Note: the PDK is modified. The flow below ran on ASAP7 with modified .lib files, in which the cells' delays, pin capacitances and power were randomly rescaled. The results are therefore not those of the original ASAP7. The other PDK files (.lef, .gds, wire RC) are unchanged.

File: config.mk
export PLATFORM = asap7
export DESIGN_NAME = linebuf_sram_ctrl_flat
export DESIGN_NICKNAME = d
export VERILOG_FILES = /design/src/rtl/linebuf_sram_ctrl_pkg.sv /design/src/rtl/linebuf_sram_ctrl_if.sv /design/src/rtl/linebuf_sram_ctrl_row_sched.sv /design/src/rtl/linebuf_sram_ctrl.sv /design/src/flat_wrapper.sv
export SDC_FILE = /design/constraint.sdc
export NUM_CORES = 1
export LEC_CHECK = 0
export BUFFER_PORTS_ARGS = -buffer_cell BUFx3_ASAP7_75t_R
export CAP_MARGIN = 20
export CORE_MARGIN = 1
export CORE_UTILIZATION = 45
export CORNER = WC
export CTS_BUF_LIST = BUFx16f_ASAP7_75t_R
export DETAILED_ROUTE_END_ITERATION = 10
export GPL_TIMING_DRIVEN = 0
export HOLD_SLACK_MARGIN = 3.0
export PLACE_DENSITY = 0.69
export SLEW_MARGIN = 20
export SYNTH_ARGS = -nofsm -noshare
export SYNTH_HDL_FRONTEND = slang
export SYNTH_HIERARCHICAL = 1
export SYNTH_MINIMUM_KEEP_SIZE = 0
export SYNTH_SLANG_ARGS = --single-unit
export TNS_END_PERCENT = 50
export WC_NLDM_LIB_FILES = /design/modified/asap7sc7p5t_AO_RVT_SS_nldm_211120.lib /design/modified/asap7sc7p5t_INVBUF_RVT_SS_nldm_220122.lib /design/modified/asap7sc7p5t_OA_RVT_SS_nldm_211120.lib /design/modified/asap7sc7p5t_SIMPLE_RVT_SS_nldm_211120.lib /design/modified/asap7sc7p5t_SEQ_RVT_SS_nldm_220123.lib
File: constraint.sdc
# times in ps, capacitances in fF
create_clock -name clk -period 3690 [get_ports clk]
set_input_delay 184.5 -clock clk [delete_from_list [all_inputs] [get_ports clk]]
set_output_delay 184.5 -clock clk [all_outputs]
set_load 2 [all_outputs]
File: src/rtl/linebuf_sram_ctrl_pkg.sv
// Shared definitions for the conv-layer line-buffer SRAM controller.
// Geometry constants, FSM state encoding, address/row types and the
// row-to-bank mapping used by every file of the block.
package linebuf_pkg;

  localparam int KER_SIZE  = 3;                               // kernel height, read banks
  localparam int PAD       = 1;                               // top/bottom zero rows
  localparam int MAX_X_DIM = 64;                              // max row length, SRAM depth
  localparam int MAX_Y_DIM = 64;                              // max image height
  localparam int AW        = $clog2(MAX_X_DIM);               // column address width
  localparam int YW        = $clog2(MAX_Y_DIM + KER_SIZE + 1); // row counter width
  localparam int SW        = 3;                               // stride field width
  localparam int NB        = KER_SIZE + 1;                    // banks in the ring
  localparam int BW        = $clog2(NB);

  typedef enum logic [1:0] {IDLE, STREAM, FLUSH, DONE} state_t;

  typedef logic [AW-1:0]        col_t;
  typedef logic signed [YW+1:0] row_t;  // signed so padding rows go negative
  typedef logic [BW-1:0]        bank_t;

  // Bank holding a given image row. Only called for rows >= 0.
  function automatic bank_t bank_of(input row_t row);
    row_t m;
    m = row % row_t'(NB);
    return bank_t'(m);
  endfunction

endpackage

File: src/rtl/linebuf_sram_ctrl_if.sv
// Pixel/window handshake and SRAM control bundle.
//   in_valid/in_ready   : input pixel stream
//   out_ready           : downstream accepts a window column
//   addr                : shared SRAM column address
//   write_en / read_en  : per-bank enables
//   win_valid           : window column issued, SRAM data valid next cycle
//   row_pad_mask        : kernel rows that are padding
//   win_last_col        : last column of a window row
// master = controller side, slave = pixel source / window consumer side.
interface linebuf_sram_ctrl_if;
  import linebuf_pkg::*;

  logic                in_valid;
  logic                in_ready;
  logic                out_ready;
  col_t                addr;
  logic [NB-1:0]       write_en;
  logic [NB-1:0]       read_en;
  logic                win_valid;
  logic [KER_SIZE-1:0] row_pad_mask;
  logic                win_last_col;

  modport master (
    input  in_valid, out_ready,
    output in_ready, addr, write_en, read_en, win_valid, row_pad_mask, win_last_col
  );

  modport slave (
    output in_valid, out_ready,
    input  in_ready, addr, write_en, read_en, win_valid, row_pad_mask, win_last_col
  );

endinterface

File: src/rtl/linebuf_sram_ctrl_row_sched.sv
// Row scheduler for the line buffer: tracks the row being written (wrow,
// virtual beyond the image during flush) and the next output row (orow).
// Derives when a window is due, which kernel rows are padding, which banks
// must be read, and whether the current window is the last of the frame.
//   clear    : restart counters for a new frame
//   row_end  : a (real or virtual) write row completes this cycle
//   y_dim, stride, out_h : latched frame geometry
//   wrow, wbank          : current write row and its bank
//   due, last_win, all_done, pad_mask, rd_sel : window schedule outputs
module linebuf_row_sched
  import linebuf_pkg::*;
(
  input  logic                clk,
  input  logic                rstn,
  input  logic                clear,
  input  logic                row_end,
  input  logic [YW-1:0]       y_dim,
  input  logic [SW-1:0]       stride,
  input  logic [YW-1:0]       out_h,
  output logic [YW-1:0]       wrow,
  output bank_t               wbank,
  output logic                due,
  output logic                last_win,
  output logic                all_done,
  output logic [KER_SIZE-1:0] pad_mask,
  output logic [NB-1:0]       rd_sel
);

  logic [YW-1:0] orow;
  row_t          base;     // image row of kernel row 0 for window orow
  row_t          t_o;      // write row during which window orow is issued
  row_t          img_row;

  always_comb begin
    // NOTE: every output of a combinational block gets a default first so no
    // path leaves it unassigned and a latch is never inferred.
    pad_mask = '0;
    rd_sel   = '0;
    img_row  = '0;
    base     = row_t'(orow) * row_t'(stride) - row_t'(PAD);
    t_o      = base + row_t'(KER_SIZE);
    all_done = (orow >= out_h);
    due      = !all_done && (row_t'(wrow) == t_o);
    last_win = (orow == out_h - YW'(1));
    wbank    = bank_of(row_t'(wrow));
    for (int k = 0; k < KER_SIZE; k++) begin
      img_row = base + row_t'(k);
      if (img_row < 0 || img_row >= row_t'(y_dim)) begin
        pad_mask[k] = 1'b1;
      end else begin
        rd_sel[bank_of(img_row)] = 1'b1;
      end
    end
  end

  // NOTE: state registers use non-blocking assignments so every flop samples
  // the pre-edge values, independent of statement order.
  always_ff @(posedge clk or negedge rstn) begin
    if (!rstn) begin
      wrow <= '0;
      orow <= '0;
    end else if (clear) begin
      wrow <= '0;
      orow <= '0;
    end else if (row_end) begin
      wrow <= wrow + YW'(1);
      if (due) orow <= orow + YW'(1);
    end
  end

endmodule

File: src/rtl/linebuf_sram_ctrl.sv
// Line-buffer SRAM address/enable controller. Streams pixels into one bank
// of a KER_SIZE+1 bank ring while issuing kernel-row window reads from the
// others, then flushes the bottom-padding windows without input.
//   clk, rstn            : clock, async active-low reset
//   start                : frame start, honoured in IDLE only
//   cfg_x_dim/y_dim/stride : frame geometry, latched on start
//   bus (master)         : pixel/window handshake and SRAM enables
//   frame_done           : one cycle after the last window column
//   busy                 : frame in progress
module linebuf_sram_ctrl
  import linebuf_pkg::*;
(
  input  logic                 clk,
  input  logic                 rstn,
  input  logic                 start,
  input  logic [AW:0]          cfg_x_dim,
  input  logic [YW-1:0]        cfg_y_dim,
  input  logic [SW-1:0]        cfg_stride,
  linebuf_sram_ctrl_if.master  bus,
  output logic                 frame_done,
  output logic                 busy
);

  state_t        state;
  col_t          col;
  logic [AW:0]   x_dim;
  logic [YW-1:0] y_dim;
  logic [YW-1:0] out_h;
  logic [SW-1:0] stride;

  logic [YW:0]   oh_num;
  logic [YW-1:0] oh_calc;

  logic [YW-1:0]       wrow;
  bank_t               wbank;
  logic                due, last_win, all_done;
  logic [KER_SIZE-1:0] pad_mask;
  logic [NB-1:0]       rd_sel;

  logic in_ready, fire, win_valid, advance, row_end, win_done, col_last;

  // Output rows of the padded image for the requested stride.
  assign oh_num  = {1'b0, cfg_y_dim} + (YW+1)'(2 * PAD) - (YW+1)'(KER_SIZE);
  assign oh_calc = YW'(oh_num / (YW+1)'(cfg_stride)) + YW'(1);

  assign col_last = ({1'b0, col} == x_dim - (AW+1)'(1));

  linebuf_row_sched u_sched (
    .clk      (clk),
    .rstn     (rstn),
    .clear    ((state == IDLE) && start),
    .row_end  (row_end),
    .y_dim    (y_dim),
    .stride   (stride),
    .out_h    (out_h),
    .wrow     (wrow),
    .wbank    (wbank),
    .due      (due),
    .last_win (last_win),
    .all_done (all_done),
    .pad_mask (pad_mask),
    .rd_sel   (rd_sel)
  );

  always_comb begin
    in_ready  = 1'b0;
    fire      = 1'b0;
    win_valid = 1'b0;
    advance   = 1'b0;
    unique case (state)
      STREAM: begin
        // A due window column can only go out together with its pixel write.
        in_ready  = !due || bus.out_ready;
        fire      = bus.in_valid && in_ready;
        win_valid = fire && due;
        advance   = fire;
      end
      FLUSH: begin
        win_valid = due;
        advance   = !due || bus.out_ready;
      end
      default: ;
    endcase
    // Flush rows with no window are skipped in one cycle with col held at 0.
    row_end  = advance && (col_last || (state == FLUSH && !due));
    win_done = row_end && due && last_win;

    bus.write_en = '0;
    if (fire) bus.write_en[wbank] = 1'b1;
    bus.read_en      = win_valid ? rd_sel : '0;
    bus.row_pad_mask = win_valid ? pad_mask : '0;
    bus.win_last_col = win_valid && col_last;
    bus.win_valid    = win_valid;
    bus.in_ready     = in_ready;
  end

  assign bus.addr   = col;
  assign busy       = (state != IDLE);
  assign frame_done = (state == DONE);

  always_ff @(posedge clk or negedge rstn) begin
    if (!rstn) begin
      state  <= IDLE;
      col    <= '0;
      x_dim  <= '0;
      y_dim  <= '0;
      stride <= '0;
      out_h  <= '0;
    end else begin
      unique case (state)
        IDLE: begin
          if (start) begin
            x_dim  <= cfg_x_dim;
            y_dim  <= cfg_y_dim;
            stride <= cfg_stride;
            out_h  <= oh_calc;
            col    <= '0;
            state  <= STREAM;
          end
        end
        STREAM: begin
          if (advance) col <= col_last ? '0 : col + col_t'(1);
          // If the last window already went out while streaming, no flush is needed.
          if (row_end && wrow == y_dim - YW'(1)) begin
            state <= (all_done || win_done) ? DONE : FLUSH;
          end
        end
        FLUSH: begin
          if (advance && due) col <= col_last ? '0 : col + col_t'(1);
          if (win_done) state <= DONE;
        end
        DONE: state <= IDLE;
        default: state <= IDLE;
      endcase
    end
  end

endmodule

File: src/flat_wrapper.sv
// flat-port wrapper written by rule: the top's interface ports become plain ports
module linebuf_sram_ctrl_flat import linebuf_pkg::*;
  (clk, rstn, start, cfg_x_dim, cfg_y_dim, cfg_stride, frame_done, busy, bus_in_valid, bus_out_ready, bus_in_ready, bus_addr, bus_write_en, bus_read_en, bus_win_valid, bus_row_pad_mask, bus_win_last_col);
  linebuf_sram_ctrl_if bus_i ();
  input  logic clk;
  input  logic rstn;
  input  logic start;
  input  logic [AW:0] cfg_x_dim;
  input  logic [YW-1:0] cfg_y_dim;
  input  logic [SW-1:0] cfg_stride;
  output logic frame_done;
  output logic busy;
  input wire logic [$bits(bus_i.in_valid)-1:0] bus_in_valid;
  input wire logic [$bits(bus_i.out_ready)-1:0] bus_out_ready;
  output wire logic [$bits(bus_i.in_ready)-1:0] bus_in_ready;
  output wire logic [$bits(bus_i.addr)-1:0] bus_addr;
  output wire logic [$bits(bus_i.write_en)-1:0] bus_write_en;
  output wire logic [$bits(bus_i.read_en)-1:0] bus_read_en;
  output wire logic [$bits(bus_i.win_valid)-1:0] bus_win_valid;
  output wire logic [$bits(bus_i.row_pad_mask)-1:0] bus_row_pad_mask;
  output wire logic [$bits(bus_i.win_last_col)-1:0] bus_win_last_col;
  assign bus_i.in_valid = bus_in_valid;
  assign bus_i.out_ready = bus_out_ready;
  assign bus_in_ready = bus_i.in_ready;
  assign bus_addr = bus_i.addr;
  assign bus_write_en = bus_i.write_en;
  assign bus_read_en = bus_i.read_en;
  assign bus_win_valid = bus_i.win_valid;
  assign bus_row_pad_mask = bus_i.row_pad_mask;
  assign bus_win_last_col = bus_i.win_last_col;
  linebuf_sram_ctrl u_core (.clk(clk), .rstn(rstn), .start(start), .cfg_x_dim(cfg_x_dim), .cfg_y_dim(cfg_y_dim), .cfg_stride(cfg_stride), .bus(bus_i), .frame_done(frame_done), .busy(busy));
endmodule
File: asap7_excerpts/config.mk
# Excerpt of asap7/config.mk
# The design's config.mk overrides what is set with ?=.
export DONT_USE_CELLS          = *x1p*_ASAP7* *xp*_ASAP7*
export DONT_USE_CELLS          += SDF* ICG*
export IO_PLACER_H             ?= M4
export IO_PLACER_V             ?= M5
export PLACE_DENSITY ?= 0.60
export MIN_ROUTING_LAYER       ?= M2
export MIN_CLK_ROUTING_LAYER   ?= M4
export MAX_ROUTING_LAYER       ?= M7
File: asap7_excerpts/tech.lef
# Excerpt of asap7/lef/asap7_tech_1x_201209.lef
LAYER M2
  TYPE ROUTING ;
  DIRECTION HORIZONTAL ;
  WIDTH 0.018 ;
  PITCH 0.045 0.036 ;
END M2
LAYER M3
  TYPE ROUTING ;
  DIRECTION VERTICAL ;
  PITCH 0.036 ;
  WIDTH 0.018 ;
END M3
LAYER M4
  TYPE ROUTING ;
  DIRECTION HORIZONTAL ;
  PITCH 0.048 ;
  WIDTH 0.024 ;
END M4
LAYER M5
  TYPE ROUTING ;
  DIRECTION VERTICAL ;
  PITCH 0.048 ;
  WIDTH 0.024 ;
END M5
LAYER M6
  TYPE ROUTING ;
  DIRECTION HORIZONTAL ;
  PITCH 0.064 ;
  WIDTH 0.032 ;
END M6
LAYER M7
  TYPE ROUTING ;
  DIRECTION VERTICAL ;
  PITCH 0.064 ;
  WIDTH 0.032 ;
  TYPE ROUTING ;
  DIRECTION VERTICAL ;
END M7
# Excerpt of asap7/lef/asap7sc7p5t_28_R_1x_220121a.lef
SITE asap7sc7p5t
  CLASS CORE ;
  SIZE 0.054 BY 0.270 ;
END asap7sc7p5t
File: asap7_excerpts/setRC.tcl
# Excerpt of asap7/setRC.tcl
# Resistance in kohm and capacitance in fF, per um of wire. Final timing uses extracted values instead.
set_layer_rc -layer M2 -resistance 4.62311E-02 -capacitance 1.84542E-01
set_layer_rc -layer M3 -resistance 3.63251E-02 -capacitance 1.53955E-01
set_layer_rc -layer M4 -resistance 2.03083E-02 -capacitance 1.89434E-01
set_layer_rc -layer M5 -resistance 1.93005E-02 -capacitance 1.71593E-01
set_layer_rc -layer M6 -resistance 1.18619E-02 -capacitance 1.76146E-01
set_layer_rc -layer M7 -resistance 1.25311E-02 -capacitance 1.47030E-01
set_wire_rc -signal -resistance 3.23151E-02 -capacitance 1.73323E-01
set_wire_rc -clock -resistance 5.13971E-02 -capacitance 1.44549E-01
File: asap7_excerpts/modified/cells.lib
/* Modified .lib (not the original ASAP7 values) */
/* An excerpt, not the whole library; the values are the modified ones that the flow read. Cells:
   for some kinds of gate, the type with the most total area after synthesis of run 1. Some cells of
   the worst setup path after synthesis of run 1 are included. Some of that path's arcs have their
   delay table, with only the index points near the path's slews and loads. Of an arc's conditions,
   only those that set its delay on the path are kept. The other tables are samples, cut to their
   first index points. All files have the units and conditions of the first. Everything else is left
   out. */
/* /design/modified/asap7sc7p5t_AO_RVT_SS_nldm_211120.lib (modified) */
library (asap7sc7p5t_AO_RVT_SS_nldm_211120) {
  delay_model : table_lookup;
  capacitive_load_unit (1,ff);
  leakage_power_unit : "1pW";
  time_unit : "1ps";
  voltage_unit : "1V";
  nom_voltage : 0.63;
  lu_table_template (delay_template_7x7_x1) {
    variable_1 : input_net_transition;
    variable_2 : total_output_net_capacitance;
  }
  cell (AO21x1_ASAP7_75t_R) {
    area : 0.08748;
    leakage_power () {
      value : 718.006;
    }
    pin (Y) {
      direction : output;
      function : "(A1 * A2) + (B)";
    }
    pin (A1) {
      direction : input;
      capacitance : 0.565957;
      rise_capacitance : 0.565957;
      fall_capacitance : 0.557766;
    }
    pin (A2) {
      direction : input;
      capacitance : 0.581077;
      rise_capacitance : 0.580815;
      fall_capacitance : 0.581077;
    }
    pin (B) {
      direction : input;
      capacitance : 0.582055;
      rise_capacitance : 0.577875;
      fall_capacitance : 0.582055;
    }
  }
  cell (AO221x1_ASAP7_75t_R) {
    area : 0.1458;
    pin (Y) {
      direction : output;
      function : "(A1 * A2) + (B1 * B2) + (C)";
      timing () {
        related_pin : "C";
        timing_sense : positive_unate;
        timing_type : combinational;
        when : "(A1 * !A2 * B1 * !B2)";
        cell_fall (delay_template_7x7_x1) {
          index_1 ("10, 20");
          index_2 ("0.72, 1.44");
          values ( \
            "83.2541, 93.3573", \
            "87.265, 97.3644" \
          );
        }
      }
    }
    pin (A1) {
      direction : input;
      capacitance : 0.480871;
      rise_capacitance : 0.477751;
      fall_capacitance : 0.480871;
    }
    pin (A2) {
      direction : input;
      capacitance : 0.445135;
      rise_capacitance : 0.444135;
      fall_capacitance : 0.445135;
    }
    pin (B1) {
      direction : input;
      capacitance : 0.532022;
      rise_capacitance : 0.5319;
      fall_capacitance : 0.532022;
    }
    pin (B2) {
      direction : input;
      capacitance : 0.496167;
      rise_capacitance : 0.496167;
      fall_capacitance : 0.491667;
    }
    pin (C) {
      direction : input;
      capacitance : 0.492685;
      rise_capacitance : 0.488076;
      fall_capacitance : 0.492685;
    }
  }
}
/* /design/modified/asap7sc7p5t_INVBUF_RVT_SS_nldm_220122.lib (modified) */
library (asap7sc7p5t_INVBUF_RVT_SS_nldm_211120) {
  lu_table_template (delay_template_7x7_x1) {
    variable_1 : input_net_transition;
    variable_2 : total_output_net_capacitance;
  }
  cell (BUFx2_ASAP7_75t_R) {
    area : 0.0729;
    leakage_power () {
      value : 1301.27;
    }
    pin (Y) {
      direction : output;
      function : "A";
    }
    pin (A) {
      direction : input;
      capacitance : 0.54702;
      rise_capacitance : 0.54702;
      fall_capacitance : 0.546885;
    }
  }
  cell (BUFx6f_ASAP7_75t_R) {
    area : 0.1458;
    pin (Y) {
      direction : output;
      function : "A";
      timing () {
        related_pin : "A";
        timing_sense : positive_unate;
        timing_type : combinational;
        cell_fall (delay_template_7x7_x1) {
          index_1 ("5, 10, 20, 40, 80, 160");
          index_2 ("2.88, 5.76, 11.52, 23.04");
          values ( \
            "47.1037, 53.9014, 65.2233, 85.3229", \
            "50.9035, 57.5726, 68.7959, 88.9055", \
            "57.9045, 64.7069, 76.0546, 96.1449", \
            "71.7345, 78.5834, 89.8715, 109.89", \
            "92.0996, 99.4634, 111.425, 131.905", \
            "118.965, 127.101, 139.894, 161.197" \
          );
        }
      }
    }
    pin (A) {
      direction : input;
      capacitance : 1.20878;
      rise_capacitance : 1.20878;
      fall_capacitance : 1.20746;
    }
  }
  cell (INVx1_ASAP7_75t_R) {
    area : 0.04374;
    leakage_power () {
      value : 622.299;
    }
    pin (Y) {
      direction : output;
      function : "!A";
      timing () {
        related_pin : "A";
        timing_sense : negative_unate;
        timing_type : combinational;
        cell_rise (delay_template_7x7_x1) {
          index_1 ("20, 40, 80");
          index_2 ("0.72, 1.44, 2.88");
          values ( \
            "17.4915, 23.0331, 33.7129", \
            "23.1929, 30.8501, 42.4417", \
            "30.7394, 41.4017, 57.4126" \
          );
        }
      }
    }
    pin (A) {
      direction : input;
      capacitance : 0.567191;
      rise_capacitance : 0.567191;
      fall_capacitance : 0.56655;
    }
  }
}
/* /design/modified/asap7sc7p5t_OA_RVT_SS_nldm_211120.lib (modified) */
library (asap7sc7p5t_OA_RVT_SS_nldm_211120) {
  lu_table_template (delay_template_7x7_x1) {
    variable_1 : input_net_transition;
    variable_2 : total_output_net_capacitance;
  }
  cell (OA21x2_ASAP7_75t_R) {
    area : 0.10206;
    leakage_power () {
      value : 1123.06;
    }
    pin (Y) {
      direction : output;
      function : "(A1 * B) + (A2 * B)";
    }
    pin (A1) {
      direction : input;
      capacitance : 0.487355;
      rise_capacitance : 0.482914;
      fall_capacitance : 0.487355;
    }
    pin (A2) {
      direction : input;
      capacitance : 0.515778;
      rise_capacitance : 0.515778;
      fall_capacitance : 0.515038;
    }
    pin (B) {
      direction : input;
      capacitance : 0.505028;
      rise_capacitance : 0.505028;
      fall_capacitance : 0.49927;
    }
  }
  cell (OAI21x1_ASAP7_75t_R) {
    area : 0.11664;
    pin (Y) {
      direction : output;
      function : "(!A1 * !A2) + (!B)";
      timing () {
        related_pin : "A2";
        timing_sense : negative_unate;
        timing_type : combinational;
        cell_fall (delay_template_7x7_x1) {
          index_1 ("40, 80, 160");
          index_2 ("1.44, 2.88");
          values ( \
            "44.7763, 58.681", \
            "58.3912, 75.1663", \
            "77.0808, 99.4298" \
          );
        }
      }
    }
    pin (A1) {
      direction : input;
      capacitance : 0.976828;
      rise_capacitance : 0.976828;
      fall_capacitance : 0.967556;
    }
    pin (A2) {
      direction : input;
      capacitance : 0.830649;
      rise_capacitance : 0.830649;
      fall_capacitance : 0.828874;
    }
    pin (B) {
      direction : input;
      capacitance : 1.10918;
      rise_capacitance : 1.10831;
      fall_capacitance : 1.10918;
    }
  }
}
/* /design/modified/asap7sc7p5t_SIMPLE_RVT_SS_nldm_211120.lib (modified) */
library (asap7sc7p5t_SIMPLE_RVT_SS_nldm_211120) {
  lu_table_template (delay_template_7x7_x1) {
    variable_1 : input_net_transition;
    variable_2 : total_output_net_capacitance;
  }
  power_lut_template (power_template_7x7_x1) {
    variable_1 : input_transition_time;
    variable_2 : total_output_net_capacitance;
  }
  cell (AND2x2_ASAP7_75t_R) {
    area : 0.08748;
    leakage_power () {
      value : 1851.94;
    }
    pin (Y) {
      direction : output;
      function : "(A * B)";
      internal_power () {
        related_pin : "B";
        rise_power (power_template_7x7_x1) {
          index_1 ("5, 10");
          index_2 ("1.44, 2.88");
          values ( \
            "0.141625, 0.147796", \
            "0.139893, 0.145655" \
          );
        }
      }
    }
    pin (A) {
      direction : input;
      capacitance : 0.487771;
      rise_capacitance : 0.487771;
      fall_capacitance : 0.476498;
    }
    pin (B) {
      direction : input;
      capacitance : 0.534523;
      rise_capacitance : 0.533978;
      fall_capacitance : 0.534523;
    }
  }
  cell (AND4x1_ASAP7_75t_R) {
    area : 0.10206;
    pin (Y) {
      direction : output;
      function : "(A * B * C * D)";
      timing () {
        related_pin : "B";
        timing_sense : positive_unate;
        timing_type : combinational;
        cell_fall (delay_template_7x7_x1) {
          index_1 ("20, 40, 80");
          index_2 ("0.72, 1.44");
          values ( \
            "33.8369, 38.889", \
            "41.6707, 46.8346", \
            "52.2066, 57.5949" \
          );
        }
      }
    }
    pin (A) {
      direction : input;
      capacitance : 0.602836;
      rise_capacitance : 0.602119;
      fall_capacitance : 0.602836;
    }
    pin (B) {
      direction : input;
      capacitance : 0.556926;
      rise_capacitance : 0.556926;
      fall_capacitance : 0.547324;
    }
    pin (C) {
      direction : input;
      capacitance : 0.552967;
      rise_capacitance : 0.552967;
      fall_capacitance : 0.541695;
    }
    pin (D) {
      direction : input;
      capacitance : 0.573864;
      rise_capacitance : 0.573864;
      fall_capacitance : 0.561134;
    }
  }
  cell (FAx1_ASAP7_75t_R) {
    area : 0.20412;
    leakage_power () {
      value : 1810.66;
    }
    pin (CON) {
      direction : output;
      function : "(!A * !B) + (!A * !CI) + (!B * !CI)";
      timing () {
        related_pin : "B";
        timing_sense : negative_unate;
        timing_type : combinational;
        when : "(A * !CI)";
        cell_fall (delay_template_7x7_x1) {
          index_1 ("40, 80");
          index_2 ("1.44, 2.88, 5.76, 11.52");
          values ( \
            "43.8049, 57.7443, 84.7748, 139.296", \
            "57.5075, 72.8194, 100.139, 154.655" \
          );
        }
      }
    }
    pin (SN) {
      direction : output;
      function : "(A * B * !CI) + (A * !B * CI) + (!A * B * CI) + (!A * !B * !CI)";
    }
    pin (A) {
      direction : input;
      capacitance : 1.78231;
      rise_capacitance : 1.78231;
      fall_capacitance : 1.77881;
    }
    pin (B) {
      direction : input;
      capacitance : 1.95016;
      rise_capacitance : 1.94908;
      fall_capacitance : 1.95016;
    }
    pin (CI) {
      direction : input;
      capacitance : 1.47987;
      rise_capacitance : 1.47499;
      fall_capacitance : 1.47987;
    }
  }
  cell (NAND2x1_ASAP7_75t_R) {
    area : 0.08748;
    leakage_power () {
      value : 632.338;
    }
    pin (Y) {
      direction : output;
      function : "(!A) + (!B)";
      timing () {
        related_pin : "B";
        timing_sense : negative_unate;
        timing_type : combinational;
        cell_rise (delay_template_7x7_x1) {
          index_1 ("80, 160, 320");
          index_2 ("0.72, 1.44, 2.88");
          values ( \
            "43.3901, 55.4302, 74.202", \
            "58.1934, 74.8367, 100.862", \
            "79.6589, 101.493, 136.408" \
          );
        }
      }
    }
    pin (A) {
      direction : input;
      capacitance : 1.02664;
      rise_capacitance : 1.02664;
      fall_capacitance : 0.990586;
    }
    pin (B) {
      direction : input;
      capacitance : 1.02613;
      rise_capacitance : 1.02603;
      fall_capacitance : 1.02613;
    }
  }
  cell (NOR2x1_ASAP7_75t_R) {
    area : 0.08748;
    leakage_power () {
      value : 852.094;
    }
    pin (Y) {
      direction : output;
      function : "(!A * !B)";
      timing () {
        related_pin : "A";
        timing_sense : negative_unate;
        timing_type : combinational;
        cell_rise (delay_template_7x7_x1) {
          index_1 ("5, 10");
          index_2 ("0.72, 1.44, 2.88");
          values ( \
            "28.0288, 37.3755, 55.8649", \
            "31.3094, 40.7254, 59.2908" \
          );
        }
      }
    }
    pin (A) {
      direction : input;
      capacitance : 0.921401;
      rise_capacitance : 0.89483;
      fall_capacitance : 0.921401;
    }
    pin (B) {
      direction : input;
      capacitance : 0.936541;
      rise_capacitance : 0.936541;
      fall_capacitance : 0.934852;
    }
  }
  cell (OR3x1_ASAP7_75t_R) {
    area : 0.08748;
    leakage_power () {
      value : 841.218;
    }
    pin (Y) {
      direction : output;
      function : "(A) + (B) + (C)";
    }
    pin (A) {
      direction : input;
      capacitance : 0.620572;
      rise_capacitance : 0.620572;
      fall_capacitance : 0.619736;
    }
    pin (B) {
      direction : input;
      capacitance : 0.57732;
      rise_capacitance : 0.569869;
      fall_capacitance : 0.57732;
    }
    pin (C) {
      direction : input;
      capacitance : 0.577909;
      rise_capacitance : 0.567814;
      fall_capacitance : 0.577909;
    }
  }
  cell (OR5x2_ASAP7_75t_R) {
    area : 0.13122;
    pin (Y) {
      direction : output;
      function : "(A) + (B) + (C) + (D) + (E)";
      timing () {
        related_pin : "E";
        timing_sense : positive_unate;
        timing_type : combinational;
        cell_fall (delay_template_7x7_x1) {
          index_1 ("10, 20, 40");
          index_2 ("1.44, 2.88, 5.76");
          values ( \
            "151.089, 165.11, 186.77", \
            "154.438, 168.446, 190.167", \
            "159.79, 173.815, 195.475" \
          );
        }
      }
    }
    pin (A) {
      direction : input;
      capacitance : 0.545087;
      rise_capacitance : 0.545087;
      fall_capacitance : 0.537158;
    }
    pin (B) {
      direction : input;
      capacitance : 0.488242;
      rise_capacitance : 0.484207;
      fall_capacitance : 0.488242;
    }
    pin (C) {
      direction : input;
      capacitance : 0.486376;
      rise_capacitance : 0.480064;
      fall_capacitance : 0.486376;
    }
    pin (D) {
      direction : input;
      capacitance : 0.489024;
      rise_capacitance : 0.480538;
      fall_capacitance : 0.489024;
    }
    pin (E) {
      direction : input;
      capacitance : 0.531689;
      rise_capacitance : 0.520522;
      fall_capacitance : 0.531689;
    }
  }
  cell (TIEHIx1_ASAP7_75t_R) {
    area : 0.04374;
    leakage_power () {
      value : 0.744823;
    }
    pin (H) {
      direction : output;
      function : "1";
    }
  }
  cell (XNOR2x2_ASAP7_75t_R) {
    area : 0.16038;
    leakage_power () {
      value : 2361.57;
    }
    pin (Y) {
      direction : output;
      function : "(A * B) + (!A * !B)";
      timing () {
        related_pin : "B";
        timing_sense : positive_unate;
        timing_type : combinational;
        when : "A";
        cell_fall (delay_template_7x7_x1) {
          index_1 ("40, 80");
          index_2 ("1.44, 2.88, 5.76");
          values ( \
            "54.2773, 60.5482, 70.6629", \
            "63.339, 69.7868, 80.1304" \
          );
        }
      }
      internal_power () {
        related_pin : "B";
        when : "!A";
        rise_power (power_template_7x7_x1) {
          index_1 ("5, 10");
          index_2 ("1.44, 2.88, 5.76");
          values ( \
            "0.440269, 0.44655, 0.452631", \
            "0.43624, 0.442389, 0.448493" \
          );
        }
      }
    }
    pin (A) {
      direction : input;
      capacitance : 0.75784;
      rise_capacitance : 0.757157;
      fall_capacitance : 0.75784;
    }
    pin (B) {
      direction : input;
      capacitance : 0.721384;
      rise_capacitance : 0.721384;
      fall_capacitance : 0.649864;
    }
  }
}
/* /design/modified/asap7sc7p5t_SEQ_RVT_SS_nldm_220123.lib (modified) */
library (asap7sc7p5t_SEQ_RVT_SS_nldm_220123) {
  lu_table_template (delay_template_7x7) {
    variable_1 : input_net_transition;
    variable_2 : total_output_net_capacitance;
  }
  power_lut_template (passive_power_template_7x1) {
    variable_1 : input_transition_time;
  }
  cell (DFFASRHQNx1_ASAP7_75t_R) {
    area : 0.37908;
    leakage_power () {
      value : 3323.64;
    }
    pin (QN) {
      direction : output;
      function : "IQN";
      timing () {
        related_pin : "CLK";
        timing_sense : non_unate;
        timing_type : rising_edge;
        cell_rise (delay_template_7x7) {
          index_1 ("5, 10, 20");
          index_2 ("0.72, 1.44");
          values ( \
            "118.395, 131.161", \
            "121.287, 134.076", \
            "127.125, 139.926" \
          );
        }
      }
    }
    pin (CLK) {
      direction : input;
      capacitance : 0.460021;
      rise_capacitance : 0.460021;
      fall_capacitance : 0.4594;
      internal_power () {
        when : "(!D * !RESETN * !SETN * !QN)";
        rise_power (passive_power_template_7x1) {
          index_1 ("5, 10");
          values ( \
            "0.316279, 0.313937" \
          );
        }
      }
    }
    pin (D) {
      direction : input;
      capacitance : 0.55948;
      rise_capacitance : 0.55948;
      fall_capacitance : 0.552995;
    }
    pin (RESETN) {
      direction : input;
      capacitance : 0.746267;
      rise_capacitance : 0.746267;
      fall_capacitance : 0.74313;
    }
    pin (SETN) {
      direction : input;
      capacitance : 1.08799;
      rise_capacitance : 1.08799;
      fall_capacitance : 1.08745;
    }
    ff (IQN,IQNN) {
      clear : "!SETN";
      clocked_on : "CLK";
      next_state : "!D";
      preset : "!RESETN";
    }
  }
}
(results with the modified .lib)
---- Cells and area after synthesis of run 1, for the excerpt's cell types ----
instances and area
  cell type                      count  area of all instances (µm²)
  DFFASRHQNx1                    46     17.438
  XNOR2x2                        53     8.500
  AND2x2                         70     6.124
  AO21x1                         64     5.599
  INVx1                          91     3.980
  NAND2x1                        44     3.849
  OR3x1                          39     3.412
  OA21x2                         31     3.164
  FAx1                           12     2.449
  NOR2x1                         26     2.274
  OAI21x1                        19     2.216
  BUFx2                          21     1.531
  AND4x1                         14     1.429
  AO221x1                        9      1.312
  BUFx6f                         6      0.875
  OR5x2                          1      0.131
  TIEHIx1                        2      0.087
  types not in the excerpt (34)  233    30.049
  all cells                      781    94.420

---- Worst setup path after synthesis of run 1, arc by arc ----
Ideal clock, no wire load.
start of the path
  kind .................................... input to register
  input arrival ........................... 184.5 ps
arcs
  cell type       arc        edge in and out  input transition (ps)  output load (fF)  cell delay (ps)
  BUFx6f          A to Y     fall to fall     0.0                    7.39              53.5
  OR5x2           E to Y     fall to fall     39.6                   4.26              184.1
  OA22x2          A2 to Y    fall to fall     83.9                   0.55              109.9
  AO22x2          B1 to Y    fall to fall     32.2                   2.45              93.0
  INVx1           A to Y     fall to rise     43.6                   2.52              40.8
  FAx1            B to CON   rise to fall     52.5                   4.74              79.9
  NAND2x1         B to Y     fall to rise     116.6                  1.97              72.4
  OAI21x1         A2 to Y    rise to fall     84.7                   1.52              60.5
  AND2x2          A to Y     fall to fall     66.8                   1.95              65.2
  FAx1            B to CON   fall to rise     24.5                   1.50              50.8
  INVx1           A to Y     rise to fall     85.0                   1.48              38.3
  FAx1            CI to CON  fall to rise     40.5                   2.63              68.4
  [9 not listed]  n/a        n/a              n/a                    n/a               n/a
  OA21x2          A1 to Y    fall to fall     54.4                   1.46              93.5
  XNOR2x2         B to Y     fall to fall     44.0                   2.30              58.9
  FAx1            B to CON   fall to rise     26.3                   1.50              51.3
  INVx1           A to Y     rise to fall     84.9                   1.13              33.8
  AND4x1          B to Y     fall to fall     36.0                   0.49              38.5
  AO221x1         C to Y     fall to fall     15.5                   0.99              89.2
  AO21x1          A1 to Y    fall to fall     42.2                   0.34              69.1
  OA211x2         B to Y     fall to fall     22.4                   3.49              131.5
  AO21x2          A1 to Y    fall to fall     68.6                   3.21              112.0
  OR4x1           C to Y     fall to fall     50.5                   0.34              104.1
  OA211x2         B to Y     fall to fall     32.2                   1.21              119.9
  BUFx6f          A to Y     fall to fall     45.9                   0.55              69.2
at the end point
  arrival ................................. 2982.8 ps
  required time ........................... 3668.7 ps
  path slack .............................. 685.9 ps

(results with the modified .lib)
==> results of run 1 <==
-- through the flow --
step | power [mW] | hold slack [ps] | util, %
after floorplan | 0.140 | 140 | -
after global placement | 0.154 | 186 | 49.9
after detailed placement | 0.155 | 177 | 50.2
after CTS | 0.171 | 34.2 | 51.1
after global routing | 0.177 | 31.7 | 51.1
final | 0.170 | 35.3 | 51.1
-- cell families after synthesis --
kind of cell               share of synthesized area [%]
and+or+nand+nor                                     28.2
DFF                                                 18.5
adders and majority gates                           3.57
other                                             0.0926
buffers and inverters                               8.26
AOI/OAI and AO/OA                                   29.5
xor gates and xnor gates                            11.9
-- layer usage --
layer  GRT usage [%]  vias up
M7                 0        -
M6                 0        0
M5              1.53        0
M4             0.853       35
M3              18.5      286
M2              18.4     3926
M1                 -     2837
-- worst paths after layout --
path,end,slack (ps),depth (start not counted)
hold / removal,u_core/bus.addr[2]$_DFFE_PN0P_,35,1
setup / recovery,u_core/out_h[6]$_DFFE_PN0P_,610,33
hold reg to reg,u_core/stride[0]$_DFFE_PN0P_,188,2
max in group asynchronous,u_core/out_h[2]$_DFFE_PN0P_,3430,3
setup reg to reg,u_core/u_sched/wrow[6]$_DFFE_PN0P_,1191,26
min in group clk,u_core/x_dim[4]$_DFFE_PN0P_,122,2
-- sequential cells by signal, summed over array words and instances (netlist names) --
| register | cells |
|---|---|
| u_core/bus.addr | 6 |
| u_core/stride | 3 |
| u_core/out_h | 7 |
| u_core/x_dim | 7 |
| u_core/u_sched/orow | 7 |
| u_core/state | 2 |
| u_core/u_sched/wrow | 7 |
| u_core/y_dim | 7 |
-- final cells by class --
cell class,count,area (µm²),share of cell area (%)
Tie cell,46,2.01,1.91
Timing Repair Buffer,43,4.17,3.96
Clock inverter,3,0.219,0.207
Clock buffer,5,1.60,1.52
Inverter,94,4.23,4.01
Multi-Input combinational cell,601,69.1,65.5
Tap cell,106,3.09,2.93
Buffer,38,3.57,3.39
Sequential cell,46,17.4,16.5
-- worst max-delay path: cells and delay by family --
kind / cells / cell delay, ps
xor+xnor: 1 / 61
compound gates: 13 / 1327
simple gates: 7 / 737
fa+ha+maj: 4 / 283
buf+inv: 8 / 592
-- Yosys cell counts, types with 3 or more instances --
master	number	area share [%]
AND3x1	46	4.3
OA31x2	9	2.1
AO31x2	7	1.7
BUFx6f	6	0.93
AO21x1	64	5.9
OAI21x1	19	2.3
BUFx4f	6	0.74
OA211x2	25	3.1
NAND3x1	3	0.51
AO211x2	9	2.2
DFFASRHQNx1	46	18
FAx1	12	2.6
AOI21x1	13	1.6
MAJx2	7	0.97
NAND2x1	44	4.1
AND4x1	14	1.5
NOR3x1	6	1.0
AOI211x1	7	1.3
INVx1	91	4.2
AO32x1	4	0.49
AO22x1	8	1.1
XNOR2x2	53	9.0
OR3x1	39	3.6
OR4x1	13	1.4
XOR2x2	16	2.7
BUFx2	21	1.6
AND2x2	70	6.5
OA222x2	3	0.56
AO221x1	9	1.4
AOI22x1	5	0.77
OR2x2	22	2.0
BUFx3	4	0.37
OA21x2	31	3.4
NOR2x1	26	2.4
-- power breakdown --
| part | internal, mW | switching [mW] | total, mW |
|---|---|---|---|
| clock network | 0.0115 | 0.00481 | 0.0164 |
| registers | 0.0241 | 0.00359 | 0.0277 |
| logic | 0.0702 | 0.0553 | 0.126 |
| total | 0.106 | 0.0637 | 0.170 |
==> results.txt, run 1 <==
synthesized area: 94.4 µm²
layout net count: 909
worst path required time: 3802 ps
DRT M2 WL: 685 µm
Worst Skew: 8.18 ps
worst reg2reg startpoint: u_core/stride[1]$_DFFE_PN0P_
Setup Buffers After CTS: 0
post-synthesis cell type count: 51
Die Height: 16.5 µm
# diodes: 0
WL/cell: 1.82 µm
starting DRC count in detailed routing: 153
synthesized area per cell: 0.121 µm²
Die Area: 272 µm²
Max Clock Freq: 325 MHz
Hold/Removal Path Class: input port to asynchronous set/reset pin
GRT Util Overall: 8.20%
Static Leak: 852 nW
Top FF cell, synth: DFFASRHQNx1
Starting Density: 45.8%
most frequent cells in the layout: INVx1 (91), AND2x2 (70), AO21x1 (64), XNOR2x2 (53)
max cap viols: 0
WS Path Type: input port to register
post-synthesis cell count: 781
# DRC: 0
IO Count: 44
hold buffers post-CTS: 0
Detail Placement HPWL: 1.49 mm
routed wl M4: 106 µm
Rows: 53
Max-slew headroom: 27.0%
status: completed
Skew-Pair Late Insertion Delay: 126 ps
pre-CTS worst setup slack: 496 ps
arrival time worst endpoint: 3192 ps
# port buffers: 41
Via density: 7.21
fraction of layout instances using a drive strength above 1: 40.4%
Startpoint Class: input port
H-tree levels: 2
Layout Cells excl Fill: 982
cts bufs inserted: 5
Final Hold Viols: 0
via count: 7084
Setup Viol. Count Final: 0
Area Overhead vs Synth: 11.7%
fill cell count: 1111
core outline area: 206 µm²
clk slew on worst S/H paths: 35 ps
Worst path slowest cell: OR5x2
DP Cell Count: 974
worst-margin pin slew: 234 ps
Clock Root Buffer: BUFx16f
largest net degree at the start of global routing: 24
CTS tree: built
Finished Cell Area: 105 µm²
share of the yosys chip area belonging to registers: 18.5%
synthesis-stage register bit count: 46
Final min period: 3080 ps
first-pass GRT wire length: 2.99 mm
crit path launch: cfg_y_dim[3]
DR top layer: M5
Routed Antenna Nets: 0
die width: 16.5 µm
fraction of registers with async set/reset: 100%
YS warnings: 34
most common cell after layout, fill and taps aside: INVx1
critical path's largest stage delay: 188 ps
gp weighted congestion: 0.553
WL M3: 960 µm
final WL: 1.78 mm
setup tns final: 0 ps
Slew Viols, Final: 0
fin crit share: 83.5%
grt ovf: 0
Initial DRT Pass Iterations: 4
via count of the first global-routing pass: 6528
pwr dens: 1620 nW/µm²
placed cell areas: 104 µm²
maximum fanout along the worst path: 10
Peak VDD IR: 861 µV
# resized after CTS: 0
RSZ-0062 raised after global routing: false
CTS Sinks: 46
final setup margin: 610 ps
Max Buffers Root-to-Sink: 2
crit path capture type: register
(Power assumes the default switching activity.)
==> run 2: changes to the inputs <==
Settings changed: PLACE_DENSITY 0.69 to 0.71.
Clock period 3690 ps to 2620 ps, I/O delays scaled along.
(results with the modified .lib)
==> results.txt, run 2 (same netlist as run 1, synthesis figures left out) <==
Initial DRT Pass Iterations: 3 (-1)
# port buffers: 41 (unchanged)
core outline area: 206 µm² (unchanged)
Hold/Removal Path Class: input port to asynchronous set/reset pin
WS Path Type: input port to register
fraction of layout instances using a drive strength above 1: 42.9% (+2.5 points)
pwr dens: 2270 nW/µm² (+40%)
Overall Power: 246 µW (+44%)
arrival time worst endpoint: 2629 ps (-563 ps)
crit-path leading delay family: compound AO/OA/AOI/OAI gates
Startpoint Class: input port
Worst path slowest cell: OR5x2
max cap viols: 0 (unchanged)
status: completed
clk slew on worst S/H paths: 34 ps (about the same)
Worst Skew: 8.06 ps (-0.118 ps)
H-tree levels: 2 (unchanged)
die width: 16.5 µm (unchanged)
Max Buffers Root-to-Sink: 2 (unchanged)
Die Height: 16.5 µm (unchanged)
# diodes: 0 (unchanged)
final setup margin: 62.9 ps (-547 ps)
Layout Cells excl Fill: 1015 (+3.4%)
Die Area: 272 µm² (unchanged)
maximum fanout along the worst path: 7 (-3)
cts bufs inserted: 5 (unchanged)
most frequent cells in the layout: INVx1 (89), AND2x2 (70), AO21x1 (64), XNOR2x2 (53), BUFx2 (47)
Skew-Pair Late Insertion Delay: 126 ps (about the same)
layout net count: 942 (+3.6%)
starting DRC count in detailed routing: 112 (-27%)
Rows: 53 (unchanged)
Clock Root Buffer: BUFx16f
CTS Sinks: 46 (unchanged)
placed cell areas: 104 µm² (+0.28%)
Detail Placement HPWL: 1.49 mm (-0.11%)
Area Overhead vs Synth: 14.8%
Slew Viols, Final: 0 (unchanged)
critical path's largest stage delay: 171 ps (-17 ps)
Static Leak: 887 nW (+4.0%)
GRT Util Overall: 8.29% (+0.089 points)
Final Hold Viols: 0 (unchanged)
fin crit share: 97.6%
Finished Cell Area: 108 µm² (+2.8%)
CTS tree: built
Starting Density: 45.8% (unchanged)
worst-margin pin slew: 235 ps (+1.62 ps)
crit path capture type: register
IO Count: 44 (unchanged)
Final min period: 2557 ps
gp weighted congestion: 0.557 (+0.61%)
DP Cell Count: 974 (unchanged)
grt ovf: 0 (unchanged)
largest net degree at the start of global routing: 22 (-8.3%)
Worst Path Buf+Inv: 8 (unchanged)
fill cell count: 1092 (-1.7%)
Max-slew headroom: 26.5% (-0.51 points)
Max Clock Freq: 391 MHz
via count of the first global-routing pass: 6530 (+0.031%)
worst path required time: 2692 ps (-1110 ps)
first-pass GRT wire length: 3.00 mm (+0.54%)
pre-CTS worst setup slack: -406 ps (-902 ps)
final WL: 1.83 mm (+2.9%)
CP dominant cell by count: FAx1
Routed Antenna Nets: 0 (unchanged)
via count: 7189 (+1.5%)
Via density: 7.08 (-1.8%)
Setup Viol. Count Final: 0 (unchanged)
hold_ws: 45.1 ps (+9.84 ps)
Peak VDD IR: 1150 µV (+34%)
most common cell after layout, fill and taps aside: INVx1
# DRC: 0 (unchanged)
WL/cell: 1.81 µm (-0.48%)
run 2: cell types whose count changed in the layout (fill, tap and decap cells not counted), moves of 2 or more:
cell / delta
BUFx2: +26
BUFx4f: +2
BUFx6f: +3
INVx1: -2
INVx3: +2
run 2: what timing repair did:
action	CTS	global route
hold endpoints to repair	10	0
setup buffers	19	15
endpoints found under the setup margin	6	6
hold buffers	1	0
resized for setup	2	11
pin swaps	16	23
run 2: worst paths after layout:
path                                                    from                                  to  slack (ps)  depth (start not counted)
worst max-delay path                            cfg_y_dim[0]         u_core/out_h[6]$_DFFE_PN0P_          63                         33
worst min-delay path                                    rstn         u_core/x_dim[1]$_DFFE_PN0P_          45                          2
worst max register to register  u_core/stride[1]$_DFFE_PN0P_  u_core/u_sched/wrow[6]$_DFFE_PN0P_         106                         26
worst min register to register  u_core/stride[2]$_DFFE_PN0P_        u_core/stride[2]$_DFFE_PN0P_         188                          2
max in group asynchronous                               rstn         u_core/out_h[2]$_DFFE_PN0P_        2319                          4
min in group clk                                cfg_x_dim[4]         u_core/x_dim[4]$_DFFE_PN0P_          69                          2
run 2: power breakdown:
part           switching, mW  internal, mW
registers            0.00507        0.0339
clock network        0.00664        0.0162
logic                 0.0797         0.103
run 2: per-layer routing:
metal | part of all wire, % | wire (µm) | up-vias | GRT usage (%)
M1 | - | - | 2903 | -
M4 | 6.3 | 115 | 36 | 0.780
M6 | 0 | 0 | 0 | 0
M2 | 38 | 691 | 3960 | 18.8
M7 | 0 | 0 | - | 0
M3 | 54 | 984 | 290 | 18.4
M5 | 2.3 | 43 | 0 | 1.89
run 2: area by class of cell:
| type | count | area (µm²) | area share [%] |
|---|---|---|---|
| multi-input combinational | 601 | 69.1 | 63.8 |
| sequential | 46 | 17.4 | 16.1 |
| timing repair buffer | 78 | 7.12 | 6.56 |
| inverter | 94 | 4.32 | 3.98 |
| buffer | 36 | 3.51 | 3.24 |
| tap | 106 | 3.09 | 2.85 |
| tie | 46 | 2.01 | 1.86 |
| clock buffer | 5 | 1.60 | 1.48 |
| clock inverter | 3 | 0.204 | 0.188 |
run 2: through the flow:
step	utilization, %	setup TNS [ps]
6_report	52.5	0
5_1_grt	52.5	-28.0
4_1_cts	51.9	0
3_5_place_dp	50.4	-1686
3_3_place_gp	50.1	-1587
2_1_floorplan	-	-280
